## src/rtl/alu_pkg.sv

```systemverilog
// Shared definitions for the ALU request scheduler:
// opcodes, scheduler states and the per-opcode ALU hold time.
package alu_pkg;

    localparam logic [2:0] ALU_ADD  = 3'd0;
    localparam logic [2:0] ALU_SUB  = 3'd1;
    localparam logic [2:0] ALU_MULT = 3'd2;
    localparam logic [2:0] ALU_NAND = 3'd3;
    localparam logic [2:0] ALU_DIV  = 3'd4;
    localparam logic [2:0] ALU_MOD  = 3'd5;
    localparam logic [2:0] ALU_ROTL = 3'd6;
    localparam logic [2:0] ALU_NOP  = 3'd7;

    typedef enum logic [1:0] {
        S_IDLE,
        S_EXEC,
        S_RESP
    } state_t;

    function automatic logic [7:0] op_lat(
        input logic [2:0] op,
        input int         mult_lat,
        input int         div_lat
    );
        logic [7:0] l;
        l = 8'd1;
        unique case (1'b1)
            (op == ALU_MULT): l = 8'(mult_lat);
            (op == ALU_DIV),
            (op == ALU_MOD):  l = 8'(div_lat);
            default:          l = 8'd1;
        endcase
        return l;
    endfunction

endpackage

```

## src/rtl/rr_arbiter.sv

```systemverilog
// Rotating-priority arbiter: the first requester at or
// after ptr (wrapping) wins; one-hot grant plus index.
module rr_arbiter #(
    parameter int N  = 2,
    parameter int IW = 1
) (
    input  logic [N-1:0]  req,
    input  logic [IW-1:0] ptr,
    output logic [N-1:0]  gnt,
    output logic [IW-1:0] idx,
    output logic          any
);

    always_comb begin : arb
        int j;
        j   = 0;
        gnt = '0;
        idx = '0;
        any = 1'b0;
        for (int i = 0; i < N; i++) begin
            j = int'(ptr) + i;
            if (j >= N) j = j - N;
            if (!any && req[j]) begin
                any    = 1'b1;
                gnt[j] = 1'b1;
                idx    = IW'(j);
            end
        end
    end

endmodule

```

## src/rtl/alu_sched.sv

```systemverilog
// Round-robin scheduler sharing one ALU among requesters.
// Optional: ALU_SCHED_DIV0_TRAP_EN traps DIV/MOD by zero.
module alu_sched
    import alu_pkg::*;
#(
    parameter int NUM_REQ  = 2,
    parameter int NUM_BITS = 16,
    parameter int OP_BITS  = 3,
    parameter int MULT_LAT = 2,
    parameter int DIV_LAT  = 4,
    localparam int IW = (NUM_REQ > 1) ? $clog2(NUM_REQ) : 1
) (
    input  logic                        clk,
    input  logic                        rst,
    input  logic [NUM_REQ-1:0]          req_valid,
    output logic [NUM_REQ-1:0]          req_ready,
    input  logic [NUM_REQ*OP_BITS-1:0]  req_op,
    input  logic [NUM_REQ*NUM_BITS-1:0] req_a,
    input  logic [NUM_REQ*NUM_BITS-1:0] req_b,
    output logic [OP_BITS-1:0]          alu_operator,
    output logic [NUM_BITS-1:0]         alu_op1,
    output logic [NUM_BITS-1:0]         alu_op2,
    input  logic [NUM_BITS-1:0]         alu_result,
    output logic                        rsp_valid,
    input  logic                        rsp_ready,
    output logic [IW-1:0]               rsp_id,
    output logic [NUM_BITS-1:0]         rsp_data,
    output logic                        rsp_err
);

    state_t state, state_n;

    logic [IW-1:0]       ptr;
    logic [IW-1:0]       id_q;
    logic [IW-1:0]       win_idx;
    logic [NUM_REQ-1:0]  win_gnt;
    logic                win_any;

    logic [OP_BITS-1:0]  op_q;
    logic [NUM_BITS-1:0] a_q;
    logic [NUM_BITS-1:0] b_q;
    logic [7:0]          cnt;
    logic                trap_q;
    logic [NUM_BITS-1:0] data_q;
    logic                err_q;

    logic [OP_BITS-1:0]  sel_op;
    logic [NUM_BITS-1:0] sel_a;
    logic [NUM_BITS-1:0] sel_b;
    logic                sel_trap;
    logic [7:0]          sel_lat;

    rr_arbiter #(
        .N  (NUM_REQ),
        .IW (IW)
    ) u_arb (
        .req (req_valid),
        .ptr (ptr),
        .gnt (win_gnt),
        .idx (win_idx),
        .any (win_any)
    );

    assign sel_op = req_op[int'(win_idx)*OP_BITS +: OP_BITS];
    assign sel_a  = req_a[int'(win_idx)*NUM_BITS +: NUM_BITS];
    assign sel_b  = req_b[int'(win_idx)*NUM_BITS +: NUM_BITS];

`ifdef ALU_SCHED_DIV0_TRAP_EN
    assign sel_trap = ((sel_op == ALU_DIV) || (sel_op == ALU_MOD))
                      && (sel_b == '0);
`else
    assign sel_trap = 1'b0;
`endif

    assign sel_lat = sel_trap ? 8'd1
                   : op_lat(sel_op, MULT_LAT, DIV_LAT);

    assign rsp_id   = id_q;
    assign rsp_data = data_q;
    assign rsp_err  = err_q;

    always_comb begin
        state_n      = state;
        req_ready    = '0;
        alu_operator = OP_BITS'(ALU_NOP);
        alu_op1      = '0;
        alu_op2      = '0;
        rsp_valid    = 1'b0;
        unique case (state)
            S_IDLE: begin
                if (win_any) begin
                    req_ready = win_gnt;
                    state_n   = S_EXEC;
                end
            end
            S_EXEC: begin
                // a trapped divide keeps the ALU idle
                if (!trap_q) begin
                    alu_operator = op_q;
                    alu_op1      = a_q;
                    alu_op2      = b_q;
                end
                if (cnt == 8'd0) state_n = S_RESP;
            end
            S_RESP: begin
                rsp_valid = 1'b1;
                if (rsp_ready) state_n = S_IDLE;
            end
            default: state_n = S_IDLE;
        endcase
    end

    always_ff @(posedge clk) begin
        if (!rst) begin
            state  <= S_IDLE;
            ptr    <= '0;
            id_q   <= '0;
            op_q   <= OP_BITS'(ALU_NOP);
            a_q    <= '0;
            b_q    <= '0;
            cnt    <= '0;
            trap_q <= 1'b0;
            data_q <= '0;
            err_q  <= 1'b0;
        end else begin
            state <= state_n;
            unique case (state)
                S_IDLE: begin
                    if (win_any) begin
                        id_q   <= win_idx;
                        op_q   <= sel_op;
                        a_q    <= sel_a;
                        b_q    <= sel_b;
                        trap_q <= sel_trap;
                        cnt    <= sel_lat - 8'd1;
                    end
                end
                S_EXEC: begin
                    if (cnt == 8'd0) begin
                        data_q <= trap_q ? '1 : alu_result;
                        err_q  <= trap_q;
                    end else begin
                        cnt <= cnt - 8'd1;
                    end
                end
                S_RESP: begin
                    if (rsp_ready) begin
                        ptr <= (id_q == IW'(NUM_REQ - 1))
                               ? '0 : id_q + 1'b1;
                    end
                end
                default: ;
            endcase
        end
    end

endmodule

```

## config.mk

```make
export PLATFORM = ihp-sg13g2
export DESIGN_NAME = alu_sched
export DESIGN_NICKNAME = d
export VERILOG_FILES = /design/src/rtl/alu_pkg.sv /design/src/rtl/rr_arbiter.sv /design/src/rtl/alu_sched.sv
export SDC_FILE = /design/constraint.sdc
export NUM_CORES = 1
export LEC_CHECK = 0
export BUFFER_PORTS_ARGS = -buffer_cell sg13g2_buf_2
export CORE_UTILIZATION = 46
export DETAILED_ROUTE_END_ITERATION = 10
export PLACE_DENSITY = 0.78
export SLEW_MARGIN = 20
export SYNTH_ARGS = -nofsm -noshare
export SYNTH_HDL_FRONTEND = slang
export SYNTH_HIERARCHICAL = 1
export SYNTH_SLANG_ARGS = --single-unit
```

## constraint.sdc

```tcl
create_clock -name clk -period 1.23 [get_ports clk]
set_clock_uncertainty 0.15 [all_clocks]
set_input_delay 0.246 -clock clk [delete_from_list [all_inputs] [get_ports clk]]
set_output_delay 0.246 -clock clk [all_outputs]
set_load 0.02 [all_outputs]
```

==> results of run 1 <==
[per-layer routing]
metal / wire length, um / vias to the layer above
Metal5: 9 / -
Metal4: 535 / 2
Metal3: 5940 / 93
Metal2: 10400 / 1615
Metal1: - / 1938
[repair_timing]
action	4_1_cts	5_1_grt
pin swaps	8	8
gates cloned	0	0
hold buffers	1	0
endpoints found under the setup margin	91	93
resized for setup	49	63
setup buffers	8	3
endpoints found under the hold margin	1	0
[state kept, by name, summed over array words and instances, names as in the netlist]
signal / cells
rsp_id: 1
state: 2
b_q: 16
rsp_data: 16
op_q: 3
ptr: 1
a_q: 16
cnt: 8
[stage by stage]
stage          util, %  instance area [um2]
2_1_floorplan        -                 6800
3_3_place_gp      65.9                 8750
3_5_place_dp      66.0                 8760
4_1_cts           72.8                 9660
5_1_grt           77.2                10200
6_report          77.2                10200
[cell type report]
cell class / count / share of cell area [%]
Inverter: 5 / 0.266
Clock buffer: 17 / 3.82
Multi-Input combinational cell: 314 / 31.3
Timing Repair Buffer: 237 / 29.8
Sequential cell: 63 / 30.2
Clock inverter: 1 / 0.0531
Tie cell: 64 / 4.53
[worst paths after layout]
check                         from                   endpoint  slack [ns]  cells after the start
max          state[0]$_SDFFE_PN0P_               req_ready[1]       -0.25                      6
min                  alu_result[5]   rsp_data[5]$_SDFFE_PN0P_        0.03                      3
max reg2reg    cnt[1]$_SDFFE_PN0P_  rsp_data[12]$_SDFFE_PN0P_       -0.10                      6
min reg2reg    b_q[6]$_SDFFE_PN0P_        b_q[6]$_SDFFE_PN0P_        0.17                      2
[worst reg2reg max path, stage by stage, from the launching register on]
cell	delay, ns
sg13g2_dfrbpq_1	0.19
sg13g2_nor4_2	0.19
sg13g2_nand4_1	0.19
sg13g2_buf_8	0.15
sg13g2_buf_8	0.08
sg13g2_mux2_1	0.15
sg13g2_and2_1	0.11
[Yosys cell counts]
cell	instances	area, um2
sg13g2_nand3_1	4	36.3
sg13g2_nor2b_1	35	318
sg13g2_a22oi_1	5	54.2
sg13g2_o21ai_1	12	109
sg13g2_nand3b_1	1	12.7
sg13g2_or4_2	1	16.3
sg13g2_nor3_1	37	336
sg13g2_nand4_1	2	21.8
sg13g2_dfrbpq_1	63	3090
sg13g2_inv_1	5	27.2
sg13g2_nor4_1	2	21.8
sg13g2_nand2b_1	10	90.7
sg13g2_nor4_2	1	21.8
sg13g2_and2_1	87	789
sg13g2_buf_1	29	210
sg13g2_mux2_1	18	327
sg13g2_buf_2	1	9.07
sg13g2_or3_2	1	14.5
sg13g2_or2_1	1	9.07
sg13g2_nand2_1	11	79.8
sg13g2_and3_1	2	25.4
sg13g2_nor2_1	44	319
sg13g2_buf_4	2	29.0
sg13g2_or2_2	1	10.9
sg13g2_a21oi_1	39	354
sg13g2_tiehi	1	7.26
sg13g2_tielo	1	7.26
[where the power goes]
group          switching, mW  internal [mW]  total, mW
Clock                  0.574          0.981       1.55
Sequential             0.208           3.62       3.83
Combinational           1.88           2.47       4.35
[cells by family after synthesis]
family,share of synthesized area (%)
other cells,0.229
mux,5.15
simple gates,33.5
compound gates,8.15
buf+inv,4.35
flops,48.7
==> run metrics, run 1 <==
status=finished, violations left; failing checks=fanout limit, setup timing; number of distinct standard cells referenced by the synthesized netlist=27; CP dominant cell by count=sg13g2_buf_8; maximum vdd ir drop=0.0134 V; max frequency=678 MHz; routed wirelength normalized by instance count=24.1 um; root cell of the clock tree=sg13g2_buf_4; standard cell core area=13300 um2; count of final setup violators=56; Skew-Pair Late Insertion Delay=0.33 ns; wire length of the first global-routing pass=24200 um; commonest non-fill, non-tap cell in the layout=sg13g2_buf_2; CTS H-tree lvls=4; clock slew at reported path FFs=0.03 ns; clock tree from TritonCTS=built; setup tns final=-8.96 ns; Slew Limit Fails=0; Overflow after GRT=0; non-filler cells in the finished layout=701; maxcap violations=0; Setup WS post-layout=-0.245 ns; initial standard-cell utilization of the core=47.8%; horizontal die dimension=152 um; total power=9.74 mW; Die ar.=23200 um2; number of DRC markers in iteration 0=255; vias per cell=5.20; residual DRC count=0; Reg area=3090 um2; gate count after technology mapping=416; highest-count cells in the layout ignoring fill and taps=145 x sg13g2_buf_2, 81 x sg13g2_and2_1, 63 x sg13g2_tiehi; fraction of final layout cells sized beyond drive strength 1=37.4%; post-layout min period=1.48 ns; gpl congestion=0.548; power density relative to cell area=951 nW/um2; routing usage on Metal4=0%; multi-input gate area in the final layout=3210 um2; antenna violations before repair=0; diode insertion count for antenna repair=0; post-synthesis area per instance=15.2 um2; Metal3 routing resource usage after global routing=11.7%; I/O pins=147; number of tap instances=0; startpoint type of the worst setup path=flip-flop; deepest clock path buffer count=2; fill cell instance count of the final layout=543; worst hold path class=input port to flip-flop; slowest library cell on the worst path=sg13g2_dfrbpq_2; Placed Cells incl. Taps=672; post-placement setup slack=-0.201 ns; setup repair after global routing missed its margin=yes; number of vias in the routed layout=3648; CP Data Required Time=0.83 ns; max-fanout violation count=1; Area Overhead vs Synth=61.6%; largest delay contributor family on the critical path=simple AND/OR/NAND/NOR gates; Buf+Inv Stages, Crit Path=3; grt peak-use layer=Metal2; number of warnings issued by yosys=4; std cell rows=30; worst-path maximum fanout=5; count of state elements after synthesis=63; Final Net Count=793; global routing usage summed across all routing layers=9.22%; antenna-violating nets left=0; hold violation total from the final report=0; HPWL after detailed placement=12200 um; delay of the slowest cell on the worst path=0.18 ns; Metal2 track demand over resource in global routing=27.2%; worst hold slack=0.0260 ns; cells along the critical path=nor2b_2 > buf_8 > nor3_2 > buf_2 > and2_2 > buf_8; vias in the first global route=3681; arrival time of data at the critical path endpoint=1.08 ns; number of buffers added by the clock tree synthesis step=17; Relative slew margins=90.0%; die span in y=152 um; Lkg Pwr=296 nW; Slew @ Worst Pin=0.250 ns; total wire length=16900 um; DRT Pass-1 Iters=6; portion of the post-synthesis area used by sequential elements=48.7%; clock sinks=63; fin crit share=120%; number of I/O port buffers=145; post-synthesis instance area=6340 um2; critical path capture point type=output pin; maximum number of pins on one net before global-route repair=17; path type of the worst setup path=flip-flop to output pin
(Power assumes the default switching activity.)
==> run 2, diff against run 1 <==
SETUP_SLACK_MARGIN = 0.02   (was default)
==> run metrics, run 2 (same netlist as run 1, synthesis figures left out) <==
worst-path maximum fanout=4; Slew Limit Fails=0; internal portion of total power=7.16 mW; setup repair after global routing missed its margin=yes; power density relative to cell area=952 nW/um2; worst hold path class=input port to flip-flop; Area Overhead vs Synth=61.5%; status=finished, violations left; antenna-violating nets left=0; count of final setup violators=86; Overflow after GRT=0; maximum number of pins on one net before global-route repair=17; cells along the critical path=nor2b_2 > buf_2 > nor3_2 > buf_2 > and2_1 > buf_8; Worst Hold Path Cells=3; total wire length=15700 um; max frequency=674 MHz; Skew-Pair Late Insertion Delay=0.33 ns; non-filler cells in the finished layout=700; path type of the worst setup path=flip-flop to output pin; fill cell instance count of the final layout=560; max-fanout violation count=1; global routing usage summed across all routing layers=8.98%; Lkg Pwr=293 nW; clock tree from TritonCTS=built; arrival time of data at the critical path endpoint=1.09 ns; number of cells on the worst reg-to-reg path=9; stages on the worst setup path=6; commonest non-fill, non-tap cell in the layout=sg13g2_buf_2; std cell rows=30; Placed Cells incl. Taps=664; hold violation total from the final report=0; maximum vdd ir drop=0.0252 V; vias in the first global route=3620; fraction of final layout cells sized beyond drive strength 1=37.0%; Relative slew margins=91.2%; net switching power figure=2.59 mW; maxcap violations=0; gpl congestion=0.564; delay of the slowest cell on the worst path=0.18 ns; antenna violations before repair=0; die span in y=152 um; post-layout min period=1.48 ns; clock slew at reported path FFs=0.03 ns; highest-count cells in the layout ignoring fill and taps=136 x sg13g2_buf_2, 84 x sg13g2_and2_1, 64 x sg13g2_buf_8; CP dominant cell by count=sg13g2_buf_2; initial standard-cell utilization of the core=47.8%; standard cell core area=13300 um2; number of vias in the routed layout=3550; root cell of the clock tree=sg13g2_buf_4; Buf+Inv Stages, Crit Path=3; CTS H-tree lvls=4; routed wirelength normalized by instance count=22.4 um; wire length of the first global-routing pass=23900 um; CP Data Required Time=0.83 ns; DRT Pass-1 Iters=4; vias per cell=5.07; residual DRC count=0; slowest library cell on the worst path=sg13g2_dfrbpq_1; critical path capture point type=output pin; Setup WS post-layout=-0.253 ns; fin crit share=121%; power share of the sequential group=39.5%; Die ar.=23200 um2; Final Net Count=792; number of I/O port buffers=145; horizontal die dimension=152 um; number of tap instances=0; deepest clock path buffer count=2; clock group share of total power=15.8%; largest delay contributor family on the critical path=simple AND/OR/NAND/NOR gates; clock sinks=63; I/O pins=147; startpoint type of the worst setup path=flip-flop; HPWL after detailed placement=12000 um; total power=9.75 mW; diode insertion count for antenna repair=0; switching fraction of total power=26.6%; failing checks=fanout limit, setup timing; Combinational Power Share=44.7%; Slew @ Worst Pin=0.221 ns; number of buffers added by the clock tree synthesis step=17; number of DRC markers in iteration 0=175
==> run 2: cell types whose count changed in the layout (fill, tap and decap cells not counted), sizes merged <==
cell  delta
buf      -1
==> run 2: power groups by stage <==
stage	Combinational, mW	Clock [mW]	Sequential [mW]
2_1_floorplan	1.81	0	3.88
3_3_place_gp	3.17	0	3.84
3_5_place_dp	3.23	0	3.85
4_1_cts	4.04	1.56	3.83
5_1_grt	4.68	1.65	3.90
6_report	4.36	1.54	3.85
==> run 2: layout make-up <==
cell class	count	area, um2	area share (%)
clock buffer	17	392	3.83
clock inverter	1	5.44	0.0531
inverter	5	27.2	0.266
multi-input combinational	314	3220	31.4
sequential	63	3090	30.2
tie	64	464	4.53
timing repair buffer	236	3050	29.8
==> run 2: worst paths after layout <==
| kind | start | end | slack (ns) |
|---|---|---|---|
| max | state[0]$_SDFFE_PN0P_ | req_ready[0] | -0.25 |
| min reg2reg | a_q[11]$_SDFFE_PN0P_ | a_q[11]$_SDFFE_PN0P_ | 0.16 |
| max reg2reg | state[0]$_SDFFE_PN0P_ | a_q[6]$_SDFFE_PN0P_ | -0.04 |
| min | alu_result[6] | rsp_data[6]$_SDFFE_PN0P_ | 0.03 |
==> run 2: per-layer routing <==
metal	vias up	wire [um]	global-route usage, %
Metal1	1928	-	-
Metal2	1564	9580	25.6
Metal3	58	5720	11.9
Metal4	0	407	0.235
Metal5	-	0	0
==> run 2: repair_timing <==
action                                  in CTS  in global routing
endpoints found under the setup margin      64                 98
cloned                                       0                  0
setup buffers                               14                  5
pin swaps                                   13                 12
gates resized for setup                     67                 32
hold endpoints to repair                     1                  0
hold buffers                                 1                  0
==> run 2: tightest hold or removal path, cell delays in order <==
cell	delay (ns)
sg13g2_buf_2	0.06
sg13g2_mux2_1	0.10
sg13g2_and2_1	0.07
==> run 2: stage by stage <==
stage | cell area [um2] | TNS (ns) | hold WS, ns | utilization, % | worst slack, ns
3_3_place_gp | 8830 | -1.33 | 0.148 | 66.5 | -0.0746
5_1_grt | 10200 | -17.34 | 0.00745 | 77.1 | -0.337
4_1_cts | 9980 | -8.14 | 0.0193 | 75.2 | -0.237
2_1_floorplan | 6810 | 0 | 0.132 | - | 0.0213
6_report | 10200 | -9.71 | 0.0332 | 77.1 | -0.253
3_5_place_dp | 8830 | -2.65 | 0.153 | 66.5 | -0.110
==> run 3, diff against run 2 <==
--- a/config.mk
+++ b/config.mk
@@ -7,3 +7,3 @@
 export LEC_CHECK = 0
-export BUFFER_PORTS_ARGS = -buffer_cell sg13g2_buf_2
+export BUFFER_PORTS_ARGS = -buffer_cell sg13g2_buf_4
 export CORE_UTILIZATION = 46
@@ -11,3 +11,3 @@
 export PLACE_DENSITY = 0.78
-export SETUP_SLACK_MARGIN = 0.02
+export SETUP_SLACK_MARGIN = 0.5
 export SLEW_MARGIN = 20
==> constraint.sdc (replaced) <==
create_clock -name clk -period 1.23 [get_ports clk]
set_clock_uncertainty 0.15 [all_clocks]
set_input_delay 0.0615 -clock clk [delete_from_list [all_inputs] [get_ports clk]]
set_output_delay 0.0615 -clock clk [all_outputs]
set_load 0.02 [all_outputs]
==> run metrics, run 3 <==
status=did not finish; stage where the flow stopped=5_1_grt; first logged error message=[ERROR DPL-0033] detailed placement checks failed during check placement.; I/O pins=147; number of buffers added by the clock tree synthesis step=17; horizontal die dimension=152 um; cell type contributing the most total cell area after synthesis=sg13g2_dfrbpq_1; count of state elements after synthesis=63; number of I/O port buffers=145; top area cells in the synthesized netlist=sg13g2_dfrbpq_1 49%, sg13g2_and2_1 12%, sg13g2_a21oi_1 5.6%; HPWL after detailed placement=12700 um; post-synthesis area per instance=15.2 um2; portion of the post-synthesis area used by sequential elements=48.7%; maximum number of pins on one net before global-route repair=17; clock sinks=63; post-synthesis share of cell area spent on xor and xnor gates=0%; number of distinct standard cells referenced by the synthesized netlist=27; fraction of synthesized area in multiplexers=5.15%; post-GRT worst EP=req_ready[0]; top cells by count, synth=87 x sg13g2_and2_1, 63 x sg13g2_dfrbpq_1, 44 x sg13g2_nor2_1; fraction of post-synthesis cell area in the top cell type by area=48.7%; Worst endpoint type=primary output; CTS H-tree lvls=4; complex-gate fraction of the synthesized area=8.15%; die span in y=152 um; Top FF cell, synth=sg13g2_dfrbpq_1; std cell rows=30; gpl congestion=0.581; root cell of the clock tree=sg13g2_buf_4; deepest clock path buffer count=2; share of synthesized cell area in and, or, nand and nor gates=33.5%; initial standard-cell utilization of the core=47.8%; post-synthesis instance area=6340 um2; main combinational cell family by area after synthesis=simple AND/OR/NAND/NOR gates; gate count after technology mapping=416; most frequent cell after synthesis=sg13g2_and2_1; number of warnings issued by yosys=4; antenna violations before repair=0
run 3: cell counts after synthesis:
No cell type changed its count.
run 3: repair_timing:
item,in CTS
hold endpoints to repair,56
endpoints found under the setup margin,118
setup buffers,20
pin swaps,14
gates resized for setup,95
hold buffers,78
run 3: cells by family after synthesis:
| group | after synthesis |
|---|---|
| compound gates | 56 |
| buf+inv | 37 |
| flops | 63 |
| mux | 18 |
| other cells | 2 |
| simple gates | 240 |
run 3: metrics by stage:
stage / TNS [ns] / worst slack, ns / instances / instance area, um2 / hold slack [ns]
after floorplan: 0 / 0.0654 / 478 / 7370 / 0.0597
after global placement: 0 / 0.0190 / 650 / 9390 / 0.0991
after detailed placement: -0.384 / -0.0488 / 650 / 9390 / 0.0969
after CTS: -4.19 / -0.100 / 776 / 11900 / -0.118
==> run 4, diff against run 3 <==
CORE_UTILIZATION = 35   (was 46)
PLACE_DENSITY = default   (was 0.78)
PLACE_DENSITY_LB_ADDON = 0.15   (was default)
SETUP_SLACK_MARGIN = default   (was 0.5)
clock period = 1.6 ns   (was 1.23 ns; I/O delays follow)
==> run metrics, run 4 (same netlist as run 1, synthesis figures left out) <==
highest-count cells in the layout ignoring fill and taps=148 x sg13g2_buf_4, 90 x sg13g2_dlygate4sd3_1, 86 x sg13g2_and2_1; deepest clock path buffer count=2; antenna-violating nets left=0; clock tree from TritonCTS=built; maximum number of pins on one net before global-route repair=17; critical path capture point type=output pin; horizontal die dimension=170 um; Final Instance Area=10900 um2; number of DRC markers in iteration 0=218; I/O pins=147; Placed Instance Area=9040 um2; number of tap instances=0; Slew @ Worst Pin=0.219 ns; startpoint type of the worst setup path=flip-flop; Slew Limit Fails=0; status=finished, violations left; number of I/O port buffers=145; residual DRC count=0; number of buffers added by the clock tree synthesis step=17; delay of the slowest cell on the worst path=0.21 ns; worst-path maximum fanout=8; total power=6.57 mW; Skew-Pair Late Insertion Delay=0.33 ns; max frequency=662 MHz; path type of the worst setup path=flip-flop to output pin; max-fanout violation count=1; clock slew at reported path FFs=0.03 ns; CTS H-tree lvls=4; initial standard-cell utilization of the core=35.8%; Die ar.=28800 um2; vias in the first global route=3833; CP Data Required Time=1.37 ns; wire length of the first global-routing pass=25900 um; HPWL after detailed placement=12300 um; fin crit share=94.5%; Area Overhead vs Synth=72.3%; multi-input gate area in the final layout=2970 um2; setup tns final=0 ns; count of final setup violators=0; gpl congestion=0.562; die span in y=170 um; failing checks=fanout limit; Lkg Pwr=525 nW; Relative slew margins=91.3%; routed wirelength normalized by instance count=22.2 um; number of vias in the routed layout=3637; clock sinks=63; standard cell core area=17700 um2; fill cell instance count of the final layout=928; diode insertion count for antenna repair=0; largest delay contributor family on the critical path=buffers and inverters; post-layout min period=1.51 ns; arrival time of data at the critical path endpoint=1.28 ns; hold violation total from the final report=0; maxcap violations=0; commonest non-fill, non-tap cell in the layout=sg13g2_buf_4; final core utilization=61.7%; std cell rows=35; Final Net Count=840; global routing usage summed across all routing layers=7.97%; fraction of final layout cells sized beyond drive strength 1=24.3%; cells along the critical path=nor2b_2 > buf_2 > buf_4 > buf_2 > and2_1 > buf_4; total wire length=16600 um; worst hold path class=input port to flip-flop; maximum vdd ir drop=0.00625 V; Overflow after GRT=0; power density relative to cell area=601 nW/um2; Buf+Inv Stages, Crit Path=4; slowest library cell on the worst path=sg13g2_dfrbpq_1; antenna violations before repair=0; setup repair after global routing missed its margin=yes; root cell of the clock tree=sg13g2_buf_4; Reg area=3090 um2; DRT Pass-1 Iters=4; vias per cell=4.86
## run 4: metal layers
layer	global-route usage, %	vias up	part of all wire [%]	wire [um]
Metal5	0	-	0	0
Metal4	0	0	1.8	294
Metal3	10.5	64	36	5950
Metal2	22.7	1561	62	10400
Metal1	-	2012	-	-
## run 4: area by class of cell
| class | count | share of cell area [%] |
|---|---|---|
| Timing Repair Buffer | 284 | 36.4 |
| Sequential cell | 63 | 28.2 |
| Multi-Input combinational cell | 314 | 27.2 |
| Tie cell | 64 | 4.25 |
| Clock buffer | 17 | 3.59 |
| Inverter | 5 | 0.249 |
| Clock inverter | 1 | 0.0498 |
## run 4: tightest hold or removal path: cells and delay by family
family / cells / cell delay [ns]
and+or+nand+nor: 4 / 0.39
buffers and inverters: 1 / 0.06
## run 4: worst paths after layout
check | slack, ns | from | cells past startpoint | end
setup reg to reg | 0.10 | cnt[4]$_SDFFE_PN0P_ | 6 | rsp_data[0]$_SDFFE_PN0P_
setup / recovery | 0.09 | state[0]$_SDFFE_PN0P_ | 6 | alu_op1[5]
hold reg to reg | 0.16 | a_q[11]$_SDFFE_PN0P_ | 2 | a_q[11]$_SDFFE_PN0P_
hold / removal | 0.09 | req_valid[0] | 5 | state[0]$_SDFFE_PN0P_
## run 4: what timing repair did
item / CTS / global route
setup buffers: 0 / 0
endpoints found under the hold margin: 61 / 0
hold buffers: 90 / 0
endpoints found under the setup margin: 15 / 22
gates resized for setup: 3 / 6
## run 4: through the flow
stage / hold slack (ns) / cells / setup slack (ns)
after global placement: 0.119 / 640 / 0.208
after global routing: 0.0974 / 748 / -0.0343
after CTS: 0.0754 / 748 / 0.00993
after detailed placement: 0.123 / 640 / 0.219
final: 0.0904 / 748 / 0.0888
after floorplan: 0.0698 / 478 / 0.395
## run 4: report_power, final
group | total, mW | switching (mW) | internal (mW)
clock | 1.19 | 0.438 | 0.753
sequential | 2.96 | 0.173 | 2.78
combinational | 2.42 | 1.12 | 1.30
total | 6.57 | 1.73 | 4.84
